<file path="config.mk">
export PLATFORM = ihp-sg13g2
export DESIGN_NAME = sparse_intersect_mac
export DESIGN_NICKNAME = d
export VERILOG_FILES = /design/src/rtl/sparse_intersect_mac.sv
export SDC_FILE = /design/constraint.sdc
export NUM_CORES = 1
export LEC_CHECK = 0
export BUFFER_PORTS_ARGS = -buffer_cell sg13g2_buf_4
export CORE_MARGIN = 22
export CORE_UTILIZATION = 65
export DETAILED_ROUTE_END_ITERATION = 10
export GPL_ROUTABILITY_DRIVEN = 0
export HOLD_SLACK_MARGIN = 0.12
export PLACE_DENSITY = 0.88
export SYNTH_ARGS = -nofsm -noshare
export SYNTH_HDL_FRONTEND = slang
export SYNTH_SLANG_ARGS = --single-unit
export TNS_END_PERCENT = 5
</file>
<file path="constraint.sdc">
create_clock -name mac_clk -period 6.8 [get_ports mac_clk]
set_input_delay 0.34 -clock mac_clk [delete_from_list [all_inputs] [get_ports mac_clk]]
set_output_delay 0.34 -clock mac_clk [all_outputs]
set_load 0.05 [all_outputs]
</file>
<file path="src/rtl/sparse_intersect_mac.sv">
// Sparse dot product: merges two index-sorted (index, value) streams and MACs matching indices.
// Result is valid two cycles after the last pop and is held until accepted; in MERGE a beat is popped only when both streams are valid.
package sparse_mac_pkg;
   localparam int VALUE_W = 8;
   localparam int INDEX_W = 16;

   typedef struct packed {
      logic signed [VALUE_W-1:0] value;
      logic        [INDEX_W-1:0] index;
   } decoder_data_t;
endpackage

module sparse_intersect_mac
   import sparse_mac_pkg::*;
#(
   parameter int ACC_W = 32,
   parameter int CNT_W = 16
) (
   input  logic                mac_clk,
   input  logic                mac_rst,
   input  logic                start_i,
   input  logic [CNT_W-1:0]    nnz_a_i,
   input  logic [CNT_W-1:0]    nnz_b_i,
   output logic                busy_o,
   input  logic                a_valid_i,
   output logic                a_ready_o,
   input  decoder_data_t       a_data_i,
   input  logic                b_valid_i,
   output logic                b_ready_o,
   input  decoder_data_t       b_data_i,
   output logic                result_valid_o,
   input  logic                result_ready_i,
   output logic [ACC_W-1:0]    result_o,
   output logic [CNT_W-1:0]    match_cnt_o
);

   localparam int PROD_W = 2 * VALUE_W;

   typedef enum logic [2:0] {
      IDLE,
      MERGE,
      DRAIN_A,
      DRAIN_B,
      FLUSH,
      RESULT
   } state_t;

   state_t                    state;
   logic [CNT_W-1:0]          rem_a, rem_b;
   logic [CNT_W-1:0]          rem_a_nxt, rem_b_nxt;
   logic [CNT_W-1:0]          match_cnt;
   logic [ACC_W-1:0]          acc;
   logic signed [PROD_W-1:0]  prod;
   logic signed [PROD_W-1:0]  a_ext, b_ext;
   logic                      prod_vld;
   logic                      both_vld, a_le_b, b_le_a;
   logic                      a_pop, b_pop;

   always_comb begin
      both_vld  = a_valid_i & b_valid_i;
      a_le_b    = (a_data_i.index <= b_data_i.index);
      b_le_a    = (b_data_i.index <= a_data_i.index);
      a_ready_o = ((state == MERGE) & both_vld & a_le_b) | ((state == DRAIN_A) & a_valid_i);
      b_ready_o = ((state == MERGE) & both_vld & b_le_a) | ((state == DRAIN_B) & b_valid_i);
      a_pop     = a_valid_i & a_ready_o;
      b_pop     = b_valid_i & b_ready_o;
      rem_a_nxt = rem_a - CNT_W'(a_pop);
      rem_b_nxt = rem_b - CNT_W'(b_pop);
      a_ext     = PROD_W'(a_data_i.value);
      b_ext     = PROD_W'(b_data_i.value);
   end

   assign busy_o      = (state != IDLE);
   assign result_o    = acc;
   assign match_cnt_o = match_cnt;

   always_ff @(posedge mac_clk or posedge mac_rst) begin
      if (mac_rst) begin
         state          <= IDLE;
         rem_a          <= '0;
         rem_b          <= '0;
         match_cnt      <= '0;
         acc            <= '0;
         prod           <= '0;
         prod_vld       <= 1'b0;
         result_valid_o <= 1'b0;
      end else begin
         prod_vld <= 1'b0;
         // Product registered at the match edge, folded into acc one edge later.
         if (prod_vld) acc <= acc + ACC_W'(prod);
         case (state)
            IDLE: begin
               if (start_i) begin
                  rem_a     <= nnz_a_i;
                  rem_b     <= nnz_b_i;
                  acc       <= '0;
                  match_cnt <= '0;
                  if (nnz_a_i != '0 && nnz_b_i != '0) state <= MERGE;
                  else if (nnz_a_i != '0)              state <= DRAIN_A;
                  else if (nnz_b_i != '0)              state <= DRAIN_B;
                  else                                 state <= FLUSH;
               end
            end
            MERGE: begin
               rem_a <= rem_a_nxt;
               rem_b <= rem_b_nxt;
               if (a_pop && b_pop) begin
                  prod      <= a_ext * b_ext;
                  prod_vld  <= 1'b1;
                  match_cnt <= match_cnt + CNT_W'(1);
               end
               if (rem_a_nxt == '0 && rem_b_nxt == '0) state <= FLUSH;
               else if (rem_a_nxt == '0)               state <= DRAIN_B;
               else if (rem_b_nxt == '0)               state <= DRAIN_A;
            end
            DRAIN_A: begin
               rem_a <= rem_a_nxt;
               if (rem_a_nxt == '0) state <= FLUSH;
            end
            DRAIN_B: begin
               rem_b <= rem_b_nxt;
               if (rem_b_nxt == '0) state <= FLUSH;
            end
            FLUSH: begin
               state          <= RESULT;
               result_valid_o <= 1'b1;
            end
            RESULT: begin
               if (result_ready_i) begin
                  result_valid_o <= 1'b0;
                  state          <= IDLE;
               end
            end
            default: state <= IDLE;
         endcase
      end
   end

endmodule

</file>
==> impl_metrics.yaml, run 1 <==
timing:
  finalCritPeriodShare_pct: 40.29
  finClkSkew_ps: 10.18
  rsz0062_at_grt: "false"
  drv_fanout: 1
  final_hold_viol_count: 0
  setup_viol: 0
  fmax_ghz: 0.3650
  fin_crit_ps: 2740
  tightest_slew_ps: 572.7
  maxSlewViolCount: 0
  relSlewSlack_pct: 77.16
  layout_setup_ws_ps: 4060
  setup_tns_ps: 0
power_and_ir_drop:
  p_int_w: 0.001409
  p_comb_share_pct: 28.7
  power_density_nw_per_um2: 94.84
  p_switching_w: 0.0005099
  power.leakage_nw: 548.3
  pwr-share-clk_pct: 28.0
  pwr-share-seq_pct: 43.4
  peakVddDrop_v: 0.008991
  swShare_pct: 26.56
min_path:
  hp-class: "in2reg"
  worst_hold_path.endpoint: "rem_b[15]$_DFFE_PP0P_"
  min_path_cells: 3
  min_from: "nnz_b_i[15]"
setup_path:
  crit_fanout: 8
  critPathArrivalTime_ps: 2920
  cpPeakStageDelay_ps: 240
  rr_worst_depth: 14
  critPathLaunchType: "primary input"
  endpoint_kind: "flip-flop"
  timing.rr.start: "result_o[0]$_DFF_PP0_"
  cp_common_cell: "buf_1"
  path_cells: "buf_4, buf_1, buf_1, buf_1, nand2_1, xor2_1, xor2_1, a21oi_1, or2_1, xnor2_1, a221oi_1, or3_1, nor2_1, a21o_1, o21ai_1, nor2b_2, o21ai_1, a21o_1"
  critPathRequiredTime_ps: 6980
  crit_buf_inv: 4
  cp_top_family: "simple AND/OR/NAND/NOR gates"
  path_class: "in2reg"
  critPathSlowestCell: "xor2_1"
  r2r_end: "result_o[30]$_DFF_PP0_"
  rrSetupSlack_ps: 4100
clocking:
  cts_hold_buf: 0
  clock-sinks: 101
  htreeDepth: 4
  cts_tree: "built"
  cts_setup_buffers: 0
  cts_buffer_depth: 2
  post_cts_resized: 0
  numCtsBuffers: 17
  path_clk_slew_ps: 30
  clk_latency_ps: 300
  cts_root_buf: "buf_8"
floorplanning:
  initial_core_util_pct: 66.48
  die_area_sq_um: 43960
  die_w_um: 209.7
  n_tap_cell: 0
  row_count: 43
  core_area_sq_um: 26840
  ios: 138
  die_y_um: 209.7
run:
  max_cap_violations: 0
logic_synthesis:
  syn_nets: 1492
  yosysWarnings: 1
  synth_compound_area_share_pct: 19.04
  synth_cell_types: 36
  ys_seq_area_share_pct: 27.74
  synthCells: 1406
  synth_area_sq_um: 17840
  yosys.area.top_type_share_pct: 27.74
  avgSynthCellArea_sq_um: 12.69
  ys.flop_type: "dfrbpq_1"
  ys_ff_latch: 101
  yosysTopAreaCell: "dfrbpq_1"
  synth_comb_area_leader: "simple AND/OR/NAND/NOR gates"
  muxShareOfSynthArea_pct: 1.627
  synth_xor_area_share_pct: 14.89
  synth.area.top_cells: "dfrbpq_1 28%, xnor2_1 9.7%, o21ai_1 7.9%"
  yosys.area_share.simple_pct: 28.58
place:
  dp_hpwl_um: 29420
  dp_slack_ps: 3813
  numPortBuffers: 137
routing:
  via_per_inst: 6.412
  wirelength_um: 37010
  drt-pass1-iter-count: 4
  wl_per_cell_um: 23.73
  drc: 0
  drt_iter0_markers: 608
  dr_total_vias: 10000
  antenna_left: 0
finish:
  mostFrequentLayoutCells: "176 x nand2_1, 155 x o21ai_1, 137 x buf_4"
  antenna_cells: 0
  area_growth_pct: 13.47
  drive_above_1_share_pct: 10.96
  regArea_sq_um: 4948
  final_nets: 1637
  final_common_cell: "nand2_1"
  num-fill-cells: 1235
  multiInputGateArea_sq_um: 11440
global_route:
  use_metal4_pct: 0.4014
  grt_start_max_net_pins: 17
  grt_pass1_vias: 9786
  gr-total-overflow: 0
  antenna_found_initial: 0
  metal3_usage_pct: 17.33
  grt_use_total_pct: 11.08
  grt_pass1_wl_um: 59740
  gr-usage-metal2_pct: 27.78
  grt.busiest_layer: "Metal2"
outcome:
  status: "finished, violations left"
  violations: "max-fanout violations"
## cells by family after synthesis
group	after synthesis
flops	101
buf+inv	174
mux	16
compound gates	337
simple gates	595
xor+xnor	183
## worst max path at each step
stage                          start                     end  slack, ps  cells past startpoint
2_1_floorplan           a_data_i[16]    prod[14]$_DFFE_PP0P_       4440                     16
3_3_place_gp            a_data_i[22]    prod[14]$_DFFE_PP0P_       3940                     18
3_5_place_dp            a_data_i[22]    prod[15]$_DFFE_PP0P_       3810                     18
4_1_cts                 a_data_i[22]    prod[15]$_DFFE_PP0P_       4130                     18
5_1_grt        result_o[0]$_DFF_PP0_  result_o[30]$_DFF_PP0_       3800                     14
6_report                a_data_i[22]    prod[15]$_DFFE_PP0P_       4060                     18
## tightest hold or removal path, delay by kind of cell
family | cells | cell delay, ps
AOI/OAI and AO/OA | 2 | 150
buffers and inverters | 1 | 60
## state kept, by name (all words and copies together), names as in the netlist
register and cells:
match_cnt_o 16, prod 16, result_valid_o 1, state 3, prod_vld 1, rem_b 16, rem_a 16, result_o 32
## final cells by class
cell class / instances / area share [%]
Inverter: 72 / 1.945
Multi-Input combinational cell: 1131 / 56.53
Sequential cell: 101 / 24.44
Clock inverter: 11 / 0.2958
Timing Repair Buffer: 228 / 13.09
Clock buffer: 17 / 3.702
## cell usage after synthesis (27+ instances only)
cell,count
nor2_1,135
buf_1,65
and2_1,36
o21ai_1,155
dfrbpq_1,101
a21oi_1,75
nor3_1,28
a21o_1,27
xor2_1,64
nor2b_1,28
nand2b_1,41
nand2_1,176
nand3_1,43
inv_1,71
xnor2_1,119
a22oi_1,53
## per-layer routing
layer   routed length, um  vias up  share of wire (%)
Metal2              18650     4530                 50
Metal1                  -     5148                  -
Metal3              16530      319                 45
Metal4               1791        5                4.8
Metal5                 42        -               0.11
## metrics by stage
stage	total power (W)	utilization, %	hold slack, ps	area (sq um)	cells
2_1_floorplan	0.001276	-	271.2	17840	1406
5_1_grt	0.002006	75.43	261.3	20240	1560
6_report	0.001920	75.43	282.2	20240	1560
3_5_place_dp	0.001382	72.41	293.6	19430	1532
4_1_cts	0.001921	75.43	258.2	20240	1560
3_3_place_gp	0.001360	72.41	285.4	19430	1532
## power by group through the flow
stage               logic [W]  registers (W)  clock network [W]
floorplan            0.000426       0.000850                  0
global placement     0.000523       0.000837                  0
detailed placement   0.000543       0.000839                  0
CTS                  0.000546       0.000833           0.000543
global route         0.000604       0.000836           0.000566
finish               0.000550       0.000833           0.000537
(Power assumes the default switching activity.)
==> inputs of run 2 (changes only) <==
--- a/config.mk
+++ b/config.mk
@@ -7,11 +7,11 @@
 export LEC_CHECK = 0
 export BUFFER_PORTS_ARGS = -buffer_cell sg13g2_buf_4
 export CORE_MARGIN = 22
-export CORE_UTILIZATION = 65
+export CORE_UTILIZATION = 55
 export DETAILED_ROUTE_END_ITERATION = 10
 export GPL_ROUTABILITY_DRIVEN = 0
 export HOLD_SLACK_MARGIN = 0.12
-export PLACE_DENSITY = 0.88
+export PLACE_DENSITY = 0.79
 export SYNTH_ARGS = -nofsm -noshare
 export SYNTH_HDL_FRONTEND = slang
 export SYNTH_SLANG_ARGS = --single-unit
==> constraint.sdc (replaced) <==
create_clock -name mac_clk -period 2.36 [get_ports mac_clk]
set_input_delay 0.118 -clock mac_clk [delete_from_list [all_inputs] [get_ports mac_clk]]
set_output_delay 0.118 -clock mac_clk [all_outputs]
set_load 0.05 [all_outputs]
==> impl_metrics.yaml, run 2 (same netlist as run 1, synthesis figures left out) <==
finish:
  stdcell_count: 1659
  area_growth_pct: 19.84
  final_nets: 1736
  multiInputGateArea_sq_um: 11470
  final_common_cell: "nand2_1"
  drive_above_1_share_pct: 11.81
  regArea_sq_um: 4953
  num-fill-cells: 1658
  mostFrequentLayoutCells: "176 x nand2_1, 155 x o21ai_1, 139 x buf_1"
  largest_reg_flops: 32
  antenna_cells: 0
power_and_ir_drop:
  peakVddDrop_v: 0.004339
  power.leakage_nw: 796.5
  power_density_nw_per_um2: 263.9
routing:
  dr_total_vias: 10280
  wirelength_um: 37300
  drt_iter0_markers: 498
  wl_per_cell_um: 22.49
  via_per_inst: 6.193
  antenna_left: 0
  drc: 0
  drt-pass1-iter-count: 4
floorplanning:
  row_count: 47
  initial_core_util_pct: 55.79
  die_w_um: 224.1
  die_y_um: 224.1
  core_area_sq_um: 31980
  die_area_sq_um: 50220
  ios: 138
  n_tap_cell: 0
timing:
  fmax_ghz: 0.4545
  finClkSkew_ps: 11.35
  final_hold_viol_count: 0
  tightest_slew_ps: 351.6
  relSlewSlack_pct: 85.98
  setup_viol: 0
  finalCritPeriodShare_pct: 93.23
  maxSlewViolCount: 0
  layout_setup_ws_ps: 159.8
  drv_fanout: 1
  rsz0062_at_grt: "true"
  fin_crit_ps: 2200
place:
  numPortBuffers: 137
  dp_hpwl_um: 29720
  dp_slack_ps: -7.839
  place_inst: 1587
setup_path:
  critPathLaunchType: "flip-flop"
  cpPeakStageDelay_ps: 310
  path_class: "reg2reg"
  path_cells: "nand3_1, a21o_1, a21oi_2, a21oi_1, or2_1, a221oi_1, nand3b_1, a221oi_1, a21oi_2, buf_8, nor2_2, buf_1, a22oi_1, nor2_1, xnor2_1, nor2_1"
  critPathRequiredTime_ps: 2540
  critPathArrivalTime_ps: 2380
  endpoint_kind: "flip-flop"
  crit_fanout: 8
  critPathSlowestCell: "a221oi_1"
global_route:
  grt_start_max_net_pins: 17
  antenna_found_initial: 0
  grt_pass1_vias: 9969
  grt_use_total_pct: 9.587
  grt_pass1_wl_um: 59300
  gr-total-overflow: 0
clocking:
  path_clk_slew_ps: 30
  cts_buffer_depth: 2
  clk_latency_ps: 300
  clock-sinks: 101
  htreeDepth: 4
  cts_root_buf: "buf_8"
  cts_tree: "built"
  numCtsBuffers: 17
min_path:
  hp-class: "in2reg"
run:
  max_cap_violations: 0
outcome:
  status: "finished, violations left"
  violations: "max-fanout violations"
-- run 2: changes by cell type in the layout (fill, tap and decap cells not counted), sizes merged --
| cell | previous run | this run |
|---|---|---|
| buf | 245 | 310 |
| dlygate4sd3 | 0 | 34 |
-- run 2: repair_timing --
item                                    4_1_cts  5_1_grt
hold endpoints to repair                     36        0
hold buffers                                 34        0
gates resized for setup                       0       10
endpoints found under the setup margin        0       16
setup buffers                                 0       10
-- run 2: layout make-up --
class,instances,area share (%)
clock buffers,17,3.505
flip-flops and latches,101,23.17
repair buffers,327,17.54
clock inverters,11,0.2800
multi-input cells,1131,53.67
inverters,72,1.841
-- run 2: worst max-delay path, delay by kind of cell, from the launching register on --
kind | cells | cell delay, ps
AO/OA/AOI/OAI | 7 | 920
AND/OR/NAND/NOR | 6 | 630
buffers and inverters | 2 | 220
flip-flops | 1 | 210
XOR/XNOR | 1 | 110
-- run 2: power by group --
part / switching, W / internal, W
combinational: 0.000926 / 0.000769
clock: 0.000518 / 0.00103
sequential: 0.0000599 / 0.00234
-- run 2: final timing paths --
check | start | slack, ps | end | depth (start not counted)
worst max-delay path | result_o[0]$_DFF_PP0_ | 160 | result_o[17]$_DFF_PP0_ | 16
max in group asynchronous | mac_rst | 1420 | result_o[3]$_DFF_PP0_ | 5
min in group asynchronous | mac_rst | 210 | match_cnt_o[8]$_DFFE_PP0P_ | 2
worst min-delay path | a_data_i[16] | 180 | prod[0]$_DFFE_PP0P_ | 4
worst min register to register | rem_a[14]$_DFFE_PP0P_ | 300 | rem_a[14]$_DFFE_PP0P_ | 2
worst max register to register | result_o[0]$_DFF_PP0_ | 160 | result_o[17]$_DFF_PP0_ | 16
-- run 2: routing by layer --
layer / GRT usage (%) / routed length [um] / up-vias
Metal5: 0 / 0 / -
Metal1: - / - / 5342
Metal2: 24.02 / 19540 / 4635
Metal3: 15.29 / 16400 / 298
Metal4: 0 / 1359 / 0
-- run 2: through the flow --
stage | TNS, ps | total power [W] | hold WS (ps) | utilization, % | instance area, sq um
detailed placement | -7.839 | 0.004058 | 289.9 | 62.19 | 19890
CTS | 0 | 0.005648 | 144.6 | 66.46 | 21250
global placement | 0 | 0.004001 | 287.1 | 62.19 | 19890
floorplan | 0 | 0.003677 | 271.2 | - | 17840
finish | 0 | 0.005643 | 181.9 | 66.86 | 21380
global route | -22.50 | 0.005897 | 180.5 | 66.86 | 21380
==> inputs of run 3 (changes only) <==
--- a/config.mk
+++ b/config.mk
@@ -6,12 +6,15 @@
 export NUM_CORES = 1
 export LEC_CHECK = 0
 export BUFFER_PORTS_ARGS = -buffer_cell sg13g2_buf_4
+export CELL_PAD_IN_SITES_DETAIL_PLACEMENT = 0
+export CELL_PAD_IN_SITES_GLOBAL_PLACEMENT = 1
 export CORE_MARGIN = 22
-export CORE_UTILIZATION = 55
+export CORE_UTILIZATION = 42
+export CTS_BUF_LIST = sg13g2_buf_4
 export DETAILED_ROUTE_END_ITERATION = 10
 export GPL_ROUTABILITY_DRIVEN = 0
 export HOLD_SLACK_MARGIN = 0.12
-export PLACE_DENSITY = 0.79
+export PLACE_DENSITY_LB_ADDON = 0.1
 export SYNTH_ARGS = -nofsm -noshare
 export SYNTH_HDL_FRONTEND = slang
 export SYNTH_SLANG_ARGS = --single-unit
==> impl_metrics.yaml, run 3 (same netlist as run 1, synthesis figures left out) <==
outcome:
  status: "finished, violations left"
  violations: "max-fanout violations"
clocking:
  numCtsBuffers: 17
  path_clk_slew_ps: 60
  clk_latency_ps: 320
  htreeDepth: 4
  cts_buffer_depth: 2
  cts_tree: "built"
  cts_root_buf: "buf_4"
  clock-sinks: 101
power_and_ir_drop:
  power_density_nw_per_um2: 227.6
  power.leakage_nw: 1400
  peakVddDrop_v: 0.008001
timing:
  drv_fanout: 1
  finClkSkew_ps: 10.00
  relSlewSlack_pct: 85.98
  tightest_slew_ps: 351.4
  finalCritPeriodShare_pct: 93.34
  layout_setup_ws_ps: 157.1
  fmax_ghz: 0.4539
  setup_viol: 0
  maxSlewViolCount: 0
  fin_crit_ps: 2203
  final_hold_viol_count: 0
place:
  dp_slack_ps: -12.53
  dp_hpwl_um: 31090
  numPortBuffers: 137
setup_path:
  critPathLaunchType: "flip-flop"
  crit_fanout: 6
  critPathRequiredTime_ps: 2560
  endpoint_kind: "flip-flop"
  path_class: "reg2reg"
  critPathArrivalTime_ps: 2410
floorplanning:
  n_tap_cell: 0
  initial_core_util_pct: 42.45
  die_y_um: 250.1
  die_area_sq_um: 62550
  row_count: 54
  core_area_sq_um: 42030
  die_w_um: 250.1
  ios: 138
routing:
  antenna_left: 0
  via_per_inst: 5.801
  drt_iter0_markers: 405
  wl_per_cell_um: 22.39
  drt-pass1-iter-count: 4
  drc: 0
  wirelength_um: 38130
  dr_total_vias: 9879
finish:
  final_common_cell: "buf_1"
  final_nets: 1780
  area_growth_pct: 18.92
  post-route-util_pct: 50.47
  num-fill-cells: 2568
  drive_above_1_share_pct: 11.74
  largest_reg_flops: 32
  antenna_cells: 0
  mostFrequentLayoutCells: "178 x buf_1, 176 x nand2_1, 155 x o21ai_1, 155 x buf_4, 135 x nor2_1"
global_route:
  grt_pass1_wl_um: 61520
  grt_start_max_net_pins: 17
  antenna_found_initial: 0
  gr-total-overflow: 0
  grt_pass1_vias: 10200
  grt_use_total_pct: 8.174
min_path:
  hp-class: "in2reg"
run:
  max_cap_violations: 0
run 3: layout make-up:
cell class	instances	area (sq um)	area share, %
inverter	72	395.5	1.864
sequential	101	4953	23.35
clock buffer	17	246.8	1.163
timing repair buffer	371	4099	19.32
multi-input combinational	1131	11460	54.02
clock inverter	11	59.88	0.2822
run 3: critical path: stages, from the launching register on:
cell and delay, ps:
dfrbpq_2 210, nand3_1 80, a21o_1 140, a21oi_2 100, a21oi_2 70, or2_1 130
a221oi_1 190, nand3b_1 140, a221oi_1 130, buf_1 110, a221oi_1 210, buf_1 200
nand3_1 110, a21oi_1 110, xnor2_1 110, nor2_1 40
run 3: path summary, 6_finish.rpt:
kind	start	to	slack, ps	depth (start not counted)
max in group asynchronous	mac_rst	result_o[3]$_DFF_PP0_	1510	5
min in group asynchronous	mac_rst	rem_a[8]$_DFFE_PP0P_	180	2
worst min register to register	rem_b[15]$_DFFE_PP0P_	rem_b[15]$_DFFE_PP0P_	310	2
worst max-delay path	prod[0]$_DFFE_PP0P_	result_o[22]$_DFF_PP0_	160	15
worst max register to register	prod[0]$_DFFE_PP0P_	result_o[22]$_DFF_PP0_	160	15
worst min-delay path	b_data_i[16]	prod[0]$_DFFE_PP0P_	160	4
run 3: power by group:
group          total, W  switching, W  internal [W]
Combinational   0.00176      0.000926      0.000830
Sequential      0.00238     0.0000555       0.00233
Clock          0.000690      0.000411      0.000278
run 3: layer usage:
layer   track usage, %  routed length (um)  part of all wire [%]  vias up
Metal2           19.31               19760                    52     4384
Metal3           13.89               17990                    47       69
Metal1               -                   -                     -     5426
Metal4         0.05649                 383                   1.0        0
Metal5               0                   0                     0        -
run 3: per-stage QoR:
step	cells	hold slack (ps)	cell area, sq um	setup TNS, ps	power (W)
floorplan	1406	271.2	17840	0	0.003677
global placement	1626	293.2	20220	0	0.004126
detailed placement	1626	291.4	20220	-21.32	0.004139
CTS	1690	132.4	21090	0	0.004865
global route	1703	152.2	21220	-13.11	0.005138
finish	1703	161.7	21220	0	0.004829
run 3: timing repair:
action,4_1_cts,5_1_grt
endpoints found under the hold margin,36,0
setup endpoints to repair,5,19
hold buffers,34,0
gates resized for setup,0,8
setup buffers,2,13
pin swaps,2,8
